$ cat src/rtl/fb_write_scheduler_if.sv
// Writer-side valid/ready handshake into the frame-buffer write scheduler.
interface fb_write_scheduler_if #(
    parameter int ADDR_W = 19,
    parameter int DATA_W = 3
);
    logic              wr_valid;
    logic              wr_ready;
    logic [ADDR_W-1:0] wr_addr;
    logic [DATA_W-1:0] wr_data;

    modport master (output wr_valid, output wr_addr, output wr_data, input wr_ready);
    modport slave  (input wr_valid, input wr_addr, input wr_data, output wr_ready);
endinterface

$ cat src/rtl/fb_write_scheduler.sv
// Arbitrates the single frame-buffer BRAM port between scan-out reads (priority)
// and FIFO-queued bin writes, and sweep-clears the buffer after reset or on request.
module fb_write_scheduler #(
    parameter int ADDR_W    = 19,
    parameter int DATA_W    = 3,
    parameter int FB_SIZE   = 307200,
    parameter int DEPTH     = 16,
    parameter int CLEAR_VAL = 0
) (
    input  logic                   video_clk,
    input  logic                   reset_n,
    input  logic                   clear_req,
    input  logic                   fetch_en,
    input  logic [ADDR_W-1:0]      rd_addr,
    fb_write_scheduler_if.slave    wr_if,
    output logic [ADDR_W-1:0]      bram_addr,
    output logic                   bram_we,
    output logic [DATA_W-1:0]      bram_din,
    output logic                   fb_ready,
    output logic [$clog2(DEPTH):0] fifo_level
);
    localparam int PTR_W = $clog2(DEPTH);
    localparam int LVL_W = PTR_W + 1;
    localparam logic [ADDR_W-1:0] LAST_ADDR = ADDR_W'(FB_SIZE - 1);
    localparam logic [ADDR_W-1:0] ADDR_ONE  = ADDR_W'(1);
    localparam logic [PTR_W-1:0]  PTR_ONE   = PTR_W'(1);
    localparam logic [LVL_W-1:0]  FULL_LVL  = LVL_W'(DEPTH);
    localparam logic [DATA_W-1:0] CLR_DATA  = DATA_W'(CLEAR_VAL);

    typedef enum logic [0:0] {ST_CLEAR = 1'b0, ST_RUN = 1'b1} state_t;

    typedef struct packed {
        logic [ADDR_W-1:0] addr;
        logic [DATA_W-1:0] data;
    } entry_t;

    state_t            state_r;
    logic [ADDR_W-1:0] clr_ptr_r;
    logic [PTR_W-1:0]  rd_ptr_r;
    logic [PTR_W-1:0]  wr_ptr_r;
    logic [LVL_W-1:0]  level_r;
    entry_t            mem_r [DEPTH];
    entry_t            head_s;
    logic              wr_ready_s;
    logic              push_s;
    logic              store_s;
    logic              pop_s;

    // Ready depends only on registered state, never on wr_valid.
    assign wr_ready_s     = (state_r == ST_RUN) && (level_r < FULL_LVL);
    assign wr_if.wr_ready = wr_ready_s;
    assign fifo_level     = level_r;
    assign head_s         = mem_r[rd_ptr_r];

    // Qualify the accepted write (out-of-range addresses are swallowed) and the blanking pop.
    always_comb begin
        push_s  = wr_if.wr_valid && wr_ready_s;
        store_s = 1'b0;
        pop_s   = 1'b0;
        if ((state_r == ST_RUN) && !clear_req) begin
            store_s = push_s && (wr_if.wr_addr <= LAST_ADDR);
            pop_s   = !fetch_en && (level_r != {LVL_W{1'b0}});
        end else begin
            store_s = 1'b0;
            pop_s   = 1'b0;
        end
    end

    // FIFO storage; contents are only ever read under a non-zero level.
    always_ff @(posedge video_clk) begin
        if (store_s) begin
            mem_r[wr_ptr_r] <= '{addr: wr_if.wr_addr, data: wr_if.wr_data};
        end
    end

    // Control FSM with registered BRAM port, ready flag and FIFO bookkeeping.
    always_ff @(posedge video_clk or negedge reset_n) begin
        if (!reset_n) begin
            state_r   <= ST_CLEAR;
            clr_ptr_r <= '0;
            rd_ptr_r  <= '0;
            wr_ptr_r  <= '0;
            level_r   <= '0;
            bram_addr <= '0;
            bram_we   <= 1'b0;
            bram_din  <= '0;
            fb_ready  <= 1'b0;
        end else begin
            case (state_r)
                ST_CLEAR: begin
                    bram_addr <= clr_ptr_r;
                    bram_we   <= 1'b1;
                    bram_din  <= CLR_DATA;
                    fb_ready  <= 1'b0;
                    if (clr_ptr_r == LAST_ADDR) begin
                        state_r   <= ST_RUN;
                        clr_ptr_r <= '0;
                    end else begin
                        clr_ptr_r <= clr_ptr_r + ADDR_ONE;
                    end
                end
                ST_RUN: begin
                    if (clear_req) begin
                        state_r   <= ST_CLEAR;
                        clr_ptr_r <= '0;
                        fb_ready  <= 1'b0;
                        bram_we   <= 1'b0;
                        rd_ptr_r  <= '0;
                        wr_ptr_r  <= '0;
                        level_r   <= '0;
                    end else begin
                        fb_ready <= 1'b1;
                        if (fetch_en) begin
                            bram_addr <= rd_addr;
                            bram_we   <= 1'b0;
                        end else if (pop_s) begin
                            bram_addr <= head_s.addr;
                            bram_din  <= head_s.data;
                            bram_we   <= 1'b1;
                        end else begin
                            bram_we   <= 1'b0;
                        end
                        if (store_s) begin
                            wr_ptr_r <= wr_ptr_r + PTR_ONE;
                        end
                        if (pop_s) begin
                            rd_ptr_r <= rd_ptr_r + PTR_ONE;
                        end
                        level_r <= level_r + LVL_W'(store_s) - LVL_W'(pop_s);
                    end
                end
                default: begin
                    state_r   <= ST_CLEAR;
                    clr_ptr_r <= '0;
                    rd_ptr_r  <= '0;
                    wr_ptr_r  <= '0;
                    level_r   <= '0;
                    bram_we   <= 1'b0;
                    fb_ready  <= 1'b0;
                end
            endcase
        end
    end
endmodule

$ cat src/flat_wrapper.sv
// flat-port wrapper written by rule: the top's interface ports become plain ports
module fb_write_scheduler_flat 
#(
    parameter int ADDR_W    = 19,
    parameter int DATA_W    = 3,
    parameter int FB_SIZE   = 307200,
    parameter int DEPTH     = 16,
    parameter int CLEAR_VAL = 0
)
  (video_clk, reset_n, clear_req, fetch_en, rd_addr, bram_addr, bram_we, bram_din, fb_ready, fifo_level, wr_if_wr_valid, wr_if_wr_addr, wr_if_wr_data, wr_if_wr_ready);
  fb_write_scheduler_if #(.ADDR_W(ADDR_W), .DATA_W(DATA_W)) wr_if_i ();
  input  logic video_clk;
  input  logic reset_n;
  input  logic clear_req;
  input  logic fetch_en;
  input  logic [ADDR_W-1:0] rd_addr;
  output logic [ADDR_W-1:0] bram_addr;
  output logic bram_we;
  output logic [DATA_W-1:0] bram_din;
  output logic fb_ready;
  output logic [$clog2(DEPTH):0] fifo_level;
  input wire logic [$bits(wr_if_i.wr_valid)-1:0] wr_if_wr_valid;
  input wire logic [$bits(wr_if_i.wr_addr)-1:0] wr_if_wr_addr;
  input wire logic [$bits(wr_if_i.wr_data)-1:0] wr_if_wr_data;
  output wire logic [$bits(wr_if_i.wr_ready)-1:0] wr_if_wr_ready;
  assign wr_if_i.wr_valid = wr_if_wr_valid;
  assign wr_if_i.wr_addr = wr_if_wr_addr;
  assign wr_if_i.wr_data = wr_if_wr_data;
  assign wr_if_wr_ready = wr_if_i.wr_ready;
  fb_write_scheduler #(.ADDR_W(ADDR_W), .DATA_W(DATA_W), .FB_SIZE(FB_SIZE), .DEPTH(DEPTH), .CLEAR_VAL(CLEAR_VAL)) u_core (.video_clk(video_clk), .reset_n(reset_n), .clear_req(clear_req), .fetch_en(fetch_en), .rd_addr(rd_addr), .wr_if(wr_if_i), .bram_addr(bram_addr), .bram_we(bram_we), .bram_din(bram_din), .fb_ready(fb_ready), .fifo_level(fifo_level));
endmodule
$ cat config.mk
export PLATFORM = asap7
export DESIGN_NAME = fb_write_scheduler_flat
export DESIGN_NICKNAME = d
export VERILOG_FILES = /design/src/rtl/fb_write_scheduler_if.sv /design/src/rtl/fb_write_scheduler.sv /design/src/flat_wrapper.sv
export SDC_FILE = /design/constraint.sdc
export NUM_CORES = 1
export LEC_CHECK = 0
export BUFFER_PORTS_ARGS = -buffer_cell BUFx4_ASAP7_75t_R
export CAP_MARGIN = 20
export CORE_MARGIN = 1.5
export CORE_UTILIZATION = 40
export CORNER = BC
export DETAILED_ROUTE_END_ITERATION = 10
export GPL_TIMING_DRIVEN = 0
export PLACE_DENSITY = 0.66
export SLEW_MARGIN = 5
export SYNTH_ARGS = -nofsm -noshare
export SYNTH_HDL_FRONTEND = slang
export SYNTH_SLANG_ARGS = --single-unit
$ cat constraint.sdc
# times in ps, capacitances in fF
create_clock -name video_clk -period 250 [get_ports video_clk]
set_clock_uncertainty 10 [all_clocks]
set_input_delay 25 -clock video_clk [delete_from_list [all_inputs] [get_ports video_clk]]
set_output_delay 25 -clock video_clk [all_outputs]
set_load 0.5 [all_outputs]
==> reports/qor.txt, run 1 <==
H-tree levels: 1
Remaining DRCs: 0
synthesized instance count: 2,267
r2r endpoint: u_core.mem_r[14][8]
WL per Instance: 3.47 µm
Die ar.: 910 µm²
Hold WS: -2.82 ps
CP required: 301 ps
asr flop ratio synth: 13.9%
maximum clock path buffer count: 3
area of the core: 732 µm²
Leak: 319 nW
chip width: 30.2 µm
final hold vios: 5
reg2reg start: u_core.state_r
Root Buffer: BUFx8
FP Rows: 100
Clock Sinks: 409
clock share of power: 24.6%
Setup CP Type: reg2reg
Buffers on Ports: 73
drt total wl: 10,300 µm
pre-CTS setup slack: -51.0 ps
Max VDD drop: 0.0107 V
Iteration-0 DRC Markers: 632
Post-Route Utilization: 51.2%
Avg Inst Size Synth: 0.130 µm²
achievable frequency: 3660 MHz
Worst Path Arrival: 324 ps
Max Cap Violations: 0
Layout Area Growth over Synthesis: 27.0%
Internal: 0.00517 W
Tightest Hold Check Type: in2async
max-slew violation count: 0
status: finished with violations
Worst Reg-to-Reg Cells: 10
ANT cells: 0
CP endpoint kind: flip-flop
Post-DP Area: 325 µm²
I/O Pins: 76
Initial Util: 40.3%
sequential element share of the synthesized area: 42.1%
predominant post-synthesis flop cell: DFFHQNx1
gpl congestion: 0.623
Detail Placement HPWL: 6580 µm
slew of the pin with the lowest slew margin: 216 ps
Pwr Density: 20,800 nW/µm²
setup repair after global routing missed its margin: yes
first-pass detailed-route iteration total: 4
Cell variety after synth: 40
power share of the combinational group: 36.0%
crit start category: flip-flop
Skew-Pair Late Insertion Delay: 76 ps
Synth Warn #: 1
first-pass GRT wire length: 13,900 µm
die height: 30.2 µm
routed via count: 24,300
CTS tree: built
Reg2Reg Setup Slack: -24 ps
normalized max-slew margin: 32.4%
Synth Register Bits: 409
final instance area: 375 µm²
GRT Residual Overflow: 0
clk slew on worst S/H paths: 19 ps
vias in the first global route: 20,500
setup violators final: 322
Reg power frac: 39.4%
fin nets: 2,753
gr usage total: 12.9%
Net Sw Frac: 33.7%
net switching component of the power: 0.00262 W
violated checks: negative hold slack, negative setup slack
post-route clock period utilization: 109%
CTS buffer count: 23
largest net degree at the start of global routing: 58
Synth Cell Area: 295 µm²
post-route ant nets: 0
Crit Path Max Fanout: 5
via/cell ratio: 8.18
fin worst setup slack: -23.6 ps
post-route minimum period: 274 ps
ratio of cells with drive above 1 in the final layout: 51.4%
what timing repair did:
| action | 4_1_cts | 5_1_grt |
|---|---|---|
| cloned | 24 | 16 |
| pin swaps | 24 | 28 |
| resized for setup | 215 | 185 |
| setup endpoints to repair | 352 | 334 |
| hold buffers | 130 | 0 |
| setup buffers | 82 | 47 |
| endpoints found under the hold margin | 449 | 0 |
area by class of cell:
cell class,count,area [µm²]
clock buffer,33,8.44
timing repair buffer,367,42.6
tap,251,7.32
sequential,409,124
inverter,229,10.1
buffer,192,24.4
fill,3422,357
multi-input combinational,1427,154
clock inverter,8,0.831
tie,57,2.49
flip-flops by register name, indices dropped and copies added (netlist names):
register,cells
u_core.rd_ptr_r,4
u_core.clr_ptr_r,19
u_core.wr_ptr_r,4
u_core.bram_addr,19
u_core.fb_ready,1
u_core.bram_din,3
u_core.state_r,1
u_core.bram_we,1
u_core.fifo_level,5
u_core.mem_r,352
cell usage in the layout (no fill, tap or decap), drive strengths merged, types with 6 or more instances in the layout:
cell / instances
INV: 237
DFFASRHQN: 57
OA222: 7
DFFHQN: 352
BUF: 592
AND3: 83
AND2: 25
AO221: 7
AOI21: 20
OAI21: 7
AO21: 112
AO33: 15
OR3: 95
AND4: 6
AOI22: 15
OA211: 163
NOR2: 19
TIEHI: 57
OA21: 311
OR4: 22
OA31: 6
OR2: 16
NAND2: 479
kinds of logic after synthesis:
family | Yosys count | share of synthesized area (%)
AO/OA/AOI/OAI | 670 | 24.6
AND/OR/NAND/NOR | 750 | 22.5
XOR/XNOR | 6 | 0.326
other | 1 | 0.0148
flip-flops | 409 | 42.1
adder cells (fa/ha/maj) | 1 | 0.0691
buffers and inverters | 430 | 10.4
worst max-delay path, cell delays in order (launching register included):
cell         delay (ps)
DFFASRHQNx1          48
OR2x6                22
OR4x2                35
BUFx6f               17
BUFx12f              14
OR4x1                29
BUFx6f               17
BUFx12f              15
BUFx12f              14
NAND2x2              12
OA21x2               16
power by group through the flow:
stage,combinational [W],clock [W],sequential (W)
finish,0.00280,0.00192,0.00308
global route,0.00286,0.00197,0.00309
CTS,0.00273,0.00190,0.00307
detailed placement,0.00259,0,0.00315
global placement,0.00258,0,0.00315
floorplan,0.00204,0,0.00312
cells in the mapped netlist, types with 15 or more instances:
library cell | number | area, µm²
NAND2x1 | 479 | 41.9
AOI21x1 | 20 | 2.33
BUFx3 | 27 | 2.36
BUFx6f | 16 | 2.33
AND3x1 | 83 | 7.26
AOI22x1 | 15 | 2.19
OA211x2 | 163 | 19.0
DFFASRHQNx1 | 57 | 21.6
INVx1 | 229 | 10.0
AO33x2 | 15 | 2.19
OR4x1 | 21 | 2.14
AND2x2 | 25 | 2.19
BUFx12f | 24 | 6.30
OR2x2 | 16 | 1.40
OA21x2 | 311 | 31.7
OR3x1 | 95 | 8.31
NOR2x1 | 19 | 1.66
AO21x1 | 112 | 9.80
BUFx2 | 134 | 9.77
DFFHQNx1 | 352 | 103
stage by stage:
stage	hold slack, ps	TNS, ps	instances	power (W)
after floorplan	-1.90	-1434	2323	0.00517
after global placement	34.3	-8287	2647	0.00573
after detailed placement	34.3	-8469	2647	0.00574
after CTS	0.425	-769	2920	0.00770
after global routing	0.257	-3193	2973	0.00792
final	-2.82	-2858	2973	0.00780
per-layer routing:
layer	global-route usage [%]	routed length [µm]
M2	28.6	3400
M3	26.7	4950
M4	4.85	1530
M5	2.54	428
M6	0	2
M7	0.0802	12
how the worst max path moves through the flow:
stage                               from  slack [ps]                    to
after floorplan           u_core.state_r         -38  u_core.fifo_level[2]
after global placement    u_core.state_r         -49  u_core.fifo_level[2]
after detailed placement  u_core.state_r         -51  u_core.fifo_level[2]
after CTS                 u_core.state_r         -14   u_core.mem_r[14][8]
after global routing      u_core.state_r         -25   u_core.mem_r[14][8]
final                     u_core.state_r         -24   u_core.mem_r[14][8]
Power figures use the tool's default switching activity.
==> run 2, diff against run 1 <==
--- a/config.mk
+++ b/config.mk
@@ -13,6 +13,7 @@
 export DETAILED_ROUTE_END_ITERATION = 10
 export GPL_TIMING_DRIVEN = 0
 export PLACE_DENSITY = 0.66
+export RECOVER_POWER = 25
 export SLEW_MARGIN = 5
 export SYNTH_ARGS = -nofsm -noshare
 export SYNTH_HDL_FRONTEND = slang
--- a/constraint.sdc
+++ b/constraint.sdc
@@ -3,4 +3,4 @@
 set_clock_uncertainty 10 [all_clocks]
 set_input_delay 25 -clock video_clk [delete_from_list [all_inputs] [get_ports video_clk]]
 set_output_delay 25 -clock video_clk [all_outputs]
-set_load 0.5 [all_outputs]
+set_load 5 [all_outputs]
==> run 2 against run 1 <==
Effect of this change: worst hold slack got worse by 0.19 ps; highest routed layer unchanged; setup slack improved by 2.9 ps; count of clock-buffer cells in the layout did not move; flip-flop and latch count did not move; critical path depth did not move; total power rose by 0.97%; largest power group unchanged; via count fell by 0.62%; die area did not move; cell area rose by 0.26%; combinational power rose by 3%; non-clock buffer count rose by 2; the flow still finishes with violations (negative hold slack, negative setup slack); largest cell class unchanged.
==> reports/qor.txt, run 2 (synthesized netlist as in run 1, its figures left out) <==
Pwr Density: 20,900 nW/µm² (+0.70%)
CP required: 302 ps (about the same)
gr usage total: 12.9% (-0.019 points)
Remaining DRCs: 0 (unchanged)
Reg power frac: 39.1% (-0.3 points)
first-pass GRT wire length: 13,900 µm (-0.12%)
clk slew on worst S/H paths: 16 ps (-3 ps)
Tightest Hold Check Type: in2async
largest net degree at the start of global routing: 58 (unchanged)
first-pass detailed-route iteration total: 4 (unchanged)
Buffers on Ports: 73 (unchanged)
Post-DP Area: 325 µm² (unchanged)
crit start category: flip-flop
ANT cells: 0 (unchanged)
Clock Sinks: 409 (unchanged)
commonest non-fill, non-tap cell in the layout: DFFHQNx1
Net Sw Frac: 34.3% (+0.60 points)
status: finished with violations
post-route minimum period: 271 ps (-2.88 ps)
slew of the pin with the lowest slew margin: 210 ps (-5.95 ps)
Crit Path Max Fanout: 5 (unchanged)
fin nets: 2,755 (+0.073%)
violated checks: negative hold slack, negative setup slack
via/cell ratio: 8.12 (-0.69%)
Detail Placement HPWL: 6580 µm (unchanged)
post-route clock period utilization: 108% (-1.2 points)
biggest registers after layout: u_core.mem_r: 352 flops, u_core.bram_addr: 19 flops, u_core.clr_ptr_r: 19 flops
Leak: 322 nW (+0.73%)
CP endpoint kind: flip-flop
gpl congestion: 0.623 (unchanged)
Initial Util: 40.3% (unchanged)
most frequent cells in the layout: DFFHQNx1 (352), OA21x2 (311), NAND2x2 (240)
drt total wl: 10,300 µm (+0.13%)
WL per Instance: 3.47 µm (about the same)
setup repair after global routing missed its margin: yes
CTS buffer count: 23 (unchanged)
Die ar.: 910 µm² (unchanged)
Max VDD drop: 0.0115 V (+7.8%)
Layout Area Growth over Synthesis: 27.3%
maximum clock path buffer count: 3 (unchanged)
power share of the combinational group: 36.6% (+0.6 points)
routed via count: 24,200 (-0.62%)
final instance area: 376 µm² (+0.26%)
post-route ant nets: 0 (unchanged)
Iteration-0 DRC Markers: 554 (-12%)
Root Buffer: BUFx8
normalized max-slew margin: 34.2% (+1.9 points)
Skew-Pair Late Insertion Delay: 77 ps (about the same)
Internal: 0.00518 W (about the same)
GRT Residual Overflow: 0 (unchanged)
net switching component of the power: 0.00270 W (+2.8%)
ratio of cells with drive above 1 in the final layout: 51.5% (+0.072 points)
Reg2Reg Setup Slack: -21 ps (+3 ps)
chip width: 30.2 µm (unchanged)
vias in the first global route: 20,500 (-0.10%)
FP Rows: 100 (unchanged)
CTS tree: built
I/O Pins: 76 (unchanged)
fin worst setup slack: -20.7 ps (+2.88 ps)
Largest register FFs: 352 (unchanged)
Largest Register: u_core.mem_r
H-tree levels: 1 (unchanged)
Max Cap Violations: 0 (unchanged)
clock share of power: 24.4% (-0.2 points)
die height: 30.2 µm (unchanged)
final hold vios: 5 (unchanged)
Hold WS: -3.01 ps (-0.189 ps)
pre-CTS setup slack: -51.0 ps (unchanged)
setup violators final: 281 (-13%)
max-slew violation count: 0 (unchanged)
Setup CP Type: reg2reg
achievable frequency: 3690 MHz (+1.1%)
area of the core: 732 µm² (unchanged)
Worst Path Arrival: 323 ps (about the same)
## run 2: power by group through the flow
stage                     Sequential [W]  Combinational, W  Clock (W)
after floorplan                  0.00312           0.00211          0
after global placement           0.00315           0.00265          0
after detailed placement         0.00315           0.00266          0
after CTS                        0.00307           0.00280    0.00190
after global routing             0.00309           0.00293    0.00197
final                            0.00308           0.00288    0.00192
## run 2: timing repair
item                                   CTS  global route
setup endpoints to repair              352           333
endpoints found under the hold margin  449             0
pin swaps                               24            28
cloned                                  23            17
gates resized for setup                213           208
hold buffers                           130             0
setup buffers                           81            49
## run 2: metal layers
| metal | up-vias | global-route usage (%) | wire [µm] |
|---|---|---|---|
| M7 | - | 0.0802 | 12 |
| M6 | 4 | 0 | 11 |
| M5 | 12 | 2.48 | 372 |
| M4 | 227 | 4.84 | 1550 |
| M3 | 2068 | 26.7 | 5010 |
| M2 | 13500 | 28.6 | 3380 |
| M1 | 8397 | - | - |
## run 2: metrics by stage
stage	instances	power [W]	TNS [ps]	utilization (%)
detailed placement	2647	0.00581	-8469	44.4
CTS	2918	0.00777	-735	49.4
floorplan	2323	0.00523	-1447	-
global placement	2647	0.00579	-8287	44.4
global route	2975	0.00799	-3252	51.4
finish	2975	0.00787	-2011	51.4
## run 2: path summary, 6_finish.rpt
path,from,to,depth (start not counted)
worst min register to register,u_core.mem_r[9][0],u_core.mem_r[9][0],2
worst min-delay path,reset_n,u_core.fifo_level[1],3
min in group video_clk,wr_if_wr_data[0],u_core.mem_r[14][0],5
worst max-delay path,u_core.fifo_level[4],u_core.mem_r[15][19],10
max in group asynchronous,reset_n,u_core.clr_ptr_r[9],3
worst max register to register,u_core.fifo_level[4],u_core.mem_r[15][19],10
## run 2: layout make-up
cell class | count | area, µm²
Inverter | 229 | 10.1
Clock inverter | 8 | 0.831
Multi-Input combinational cell | 1427 | 155
Buffer | 192 | 24.4
Timing Repair Buffer | 369 | 43.4
Fill cell | 3426 | 356
Sequential cell | 409 | 124
Tap cell | 251 | 7.32
Clock buffer | 33 | 8.44
Tie cell | 57 | 2.49
## run 2: critical path: stages (launching register included)
cell	delay, ps
DFFASRHQNx1	54
INVx2	14
OR4x2	35
BUFx6f	17
BUFx12f	14
OR4x1	27
BUFx6f	17
BUFx12f	15
BUFx12f	19
NAND2x2	6
OA21x2	16
==> run 3, diff against run 2 <==
--- a/config.mk
+++ b/config.mk
@@ -5,6 +5,7 @@
 export SDC_FILE = /design/constraint.sdc
 export NUM_CORES = 1
 export LEC_CHECK = 0
+export ABC_AREA = 1
 export BUFFER_PORTS_ARGS = -buffer_cell BUFx4_ASAP7_75t_R
 export CAP_MARGIN = 20
 export CORE_MARGIN = 1.5
==> run 3 against run 2 <==
Effect of this change: the run ends with negative setup slack unresolved; synthesized cell count rose by 2.4%; sequential power down 8.8%; worst hold slack improved by 3.7 ps; cell area fell by 7.9%; largest cell class unchanged.
==> reports/qor.txt, run 3 <==
status: finished with violations
violated checks: negative setup slack
reg2reg start: u_core.rd_ptr_r[0]
via/cell ratio: 8.08 (-0.52%)
fin nets: 2,686 (-2.5%)
Root Buffer: BUFx8
Crit path largest cell delay: 45 ps (-8 ps)
WL per Instance: 3.26 µm (-6.3%)
Synth Cell Area: 304 µm² (+3.0%)
r2r endpoint: u_core.bram_addr[3]
routed via count: 23,500 (-2.8%)
Skew-Pair Late Insertion Delay: 81 ps (+4 ps)
CTS buffer count: 22 (-4.3%)
area of the core: 751 µm² (+2.6%)
asr flop ratio synth: 13.9% (unchanged)
predominant post-synthesis flop cell: DFFHQNx1
post-route clock period utilization: 101% (-7.3 points)
post-route ant nets: 0 (unchanged)
Buffers on Ports: 53 (-27%)
normalized max-slew margin: 31.8% (-2.4 points)
final hold vios: 0 (-5)
slew of the pin with the lowest slew margin: 218 ps (+7.69 ps)
die height: 30.6 µm (+1.3%)
largest net degree at the start of global routing: 58 (unchanged)
WL M2: 3410 µm (+1.2%)
M3 WL: 4570 µm (-8.9%)
ratio of cells with drive above 1 in the final layout: 25.9% (-26 points)
Synth Warn #: 1 (unchanged)
slowest cell on the critical path: DFFASRHQNx1
biggest registers after layout: u_core.mem_r: 352 flops, u_core.bram_addr: 19 flops, u_core.clr_ptr_r: 19 flops
gpl congestion: 0.617 (-0.98%)
CP Cell Sequence: BUFx3 > BUFx3 > BUFx2 > NOR2x1 > OAI21x1 > AOI21x1 > NOR2x1 > AOI21x1 > AOI21x1 > OAI21x1
Die ar.: 935 µm² (+2.7%)
chip width: 30.6 µm (+1.3%)
maximum clock path buffer count: 3 (unchanged)
Pwr Density: 22,800 nW/µm² (+8.8%)
Worst Setup EP: u_core.bram_addr[3]
Setup CP Type: reg2reg
synthesized instance count: 2,321 (+2.4%)
Largest register FFs: 352 (unchanged)
Layout Area Growth over Synthesis: 13.8%
first-pass GRT wire length: 13,200 µm (-4.6%)
Detail Placement HPWL: 6680 µm (+1.5%)
I/O Pins: 76 (unchanged)
Non-Filler Instances: 2,908 (-2.3%)
drt total wl: 9470 µm (-8.4%)
commonest non-fill, non-tap cell in the layout: DFFHQNx1
crit path launch: u_core.rd_ptr_r[0]
crit start category: flip-flop
Crit Path Max Fanout: 10 (+5)
Synth area leaders: DFFHQNx1 (34%), OAI21x1 (13%), NOR2x1 (7.7%), AO21x1 (7.5%), NAND2x1 (7.1%)
dpl cells: 2,683 (+1.4%)
FP Rows: 101 (+1.0%)
H-tree levels: 1 (unchanged)
Initial Util: 40.5% (+0.16 points)
sequential element share of the synthesized area: 40.9% (-1.2 points)
total length of routed M4 wires: 1240 µm (-20%)
fin worst setup slack: -2.43 ps (+18.2 ps)
Cell variety after synth: 35 (-13%)
max-slew violation count: 0 (unchanged)
Max Cap Violations: 0 (unchanged)
family with the most delay on the worst path: buffers and inverters
critical path depth: 10 (unchanged)
first-pass detailed-route iteration total: 4 (unchanged)
Leak: 230 nW (-28%)
post-route minimum period: 252 ps (-18.2 ps)
vias in the first global route: 20,100 (-1.6%)
Tightest Hold Check Type: in2reg
most used cell, CP: AOI21x1
Iteration-0 DRC Markers: 480 (-13%)
setup violators final: 5 (-98%)
Synth Register Bits: 409 (unchanged)
Yosys top cell area share: 33.7% (-1.0 points)
gr usage total: 11.8% (-1.0 points)
achievable frequency: 3960 MHz (+7.2%)
Largest Register: u_core.mem_r
WP buf/inv: 3 (-3)
setup repair after global routing missed its margin: yes
Worst Path Arrival: 297 ps (-26 ps)
CP endpoint kind: flip-flop
leading area contributor after synthesis: DFFHQNx1
Remaining DRCs: 0 (unchanged)
Post-Route Utilization: 46.1% (-5.3 points)
Avg Inst Size Synth: 0.131 µm² (+0.62%)
Post-synth top cells: DFFHQNx1 (352), OAI21x1 (343), NOR2x1 (266)
CTS tree: built
CP required: 295 ps (-7 ps)
ANT cells: 0 (unchanged)
Hold Path Depth: 5
clk slew on worst S/H paths: 16 ps (about the same)
Reg2Reg Setup Slack: -2 ps (+18 ps)
most frequent cells in the layout: DFFHQNx1 (352), OAI21x1 (343), NOR2x1 (264)
GRT Residual Overflow: 0 (unchanged)
Worst Reg-to-Reg Cells: 10 (unchanged)
Max VDD drop: 0.00963 V (-16%)
Clock Sinks: 409 (unchanged)
most common cell in the netlist: DFFHQNx1
[run 3: through the flow]
stage                     TNS [ps]  hold WS, ps  power (W)  setup slack [ps]  cell area (µm²)
after floorplan                  0        -1.90    0.00521              2.05              307
after global placement       -3357         32.4    0.00584             -25.2              319
after detailed placement     -3720         32.7    0.00585             -26.4              319
after CTS                        0       0.0812    0.00780             0.207              341
after global routing          -113       0.0791    0.00803             -6.27              346
final                        -4.66        0.681    0.00789             -2.43              346
[run 3: layout make-up]
class / instances / area, µm²
tie cells: 57 / 2.49
well taps: 253 / 7.38
flip-flops and latches: 409 / 124
repair buffers: 240 / 20.0
inverters: 176 / 7.83
multi-input cells: 1549 / 158
clock inverters: 6 / 0.758
clock buffers: 34 / 8.76
plain buffers: 184 / 16.5
fillers: 3664 / 405
[run 3: how the worst min path moves through the flow]
stage	startpoint	slack (ps)	to
global placement	u_core.mem_r[8][13]	32	u_core.mem_r[8][13]
global route	wr_if_wr_addr[11]	0.08	u_core.mem_r[6][14]
floorplan	reset_n	-2	u_core.bram_addr[0]
finish	wr_if_wr_addr[9]	0.7	u_core.mem_r[4][12]
CTS	wr_if_wr_addr[6]	0.08	u_core.mem_r[1][9]
detailed placement	u_core.mem_r[12][12]	33	u_core.mem_r[12][12]
[run 3: per-layer routing]
metal | GRT usage, % | up-vias | part of all wire [%]
M3 | 24.3 | 1865 | 48
M7 | 0 | - | 0
M4 | 3.24 | 182 | 13
M6 | 0 | 0 | 0.053
M2 | 28.2 | 13200 | 36
M1 | - | 8228 | -
M5 | 1.72 | 6 | 2.5
[run 3: logic make-up (layout without fill, tap and decap cells)]
kind of cell             Yosys count  in the layout  share of synthesized area, %
AO/OA/AOI/OAI                    956            956                          33.8
XOR/XNOR                           5              5                         0.264
adder cells (fa/ha/maj)            1              1                        0.0671
buffers and inverters            362            640                          7.35
flip-flops                       409            409                          40.9
other                              1             57                        0.0144
AND/OR/NAND/NOR                  587            587                          17.6
[run 3: repair_timing]
action / in CTS / in global routing
pin swaps: 10 / 14
hold buffers: 138 / 1
setup buffers: 19 / 31
gates resized for setup: 43 / 62
setup endpoints to repair: 338 / 169
hold endpoints to repair: 402 / 1
[run 3: power by group]
part	switching, W	leakage [nW]	total (W)	internal (W)
Sequential	0.000140	52.3	0.00281	0.00267
Clock	0.000917	9.06	0.00192	0.000999
Combinational	0.00201	169	0.00316	0.00116
Total	0.00306	230	0.00789	0.00482
[run 3: worst min-delay path, cell delays in order]
cell and delay [ps]:
BUFx2 11, BUFx2 12, BUFx2 15, BUFx2 21, OA21x2 19
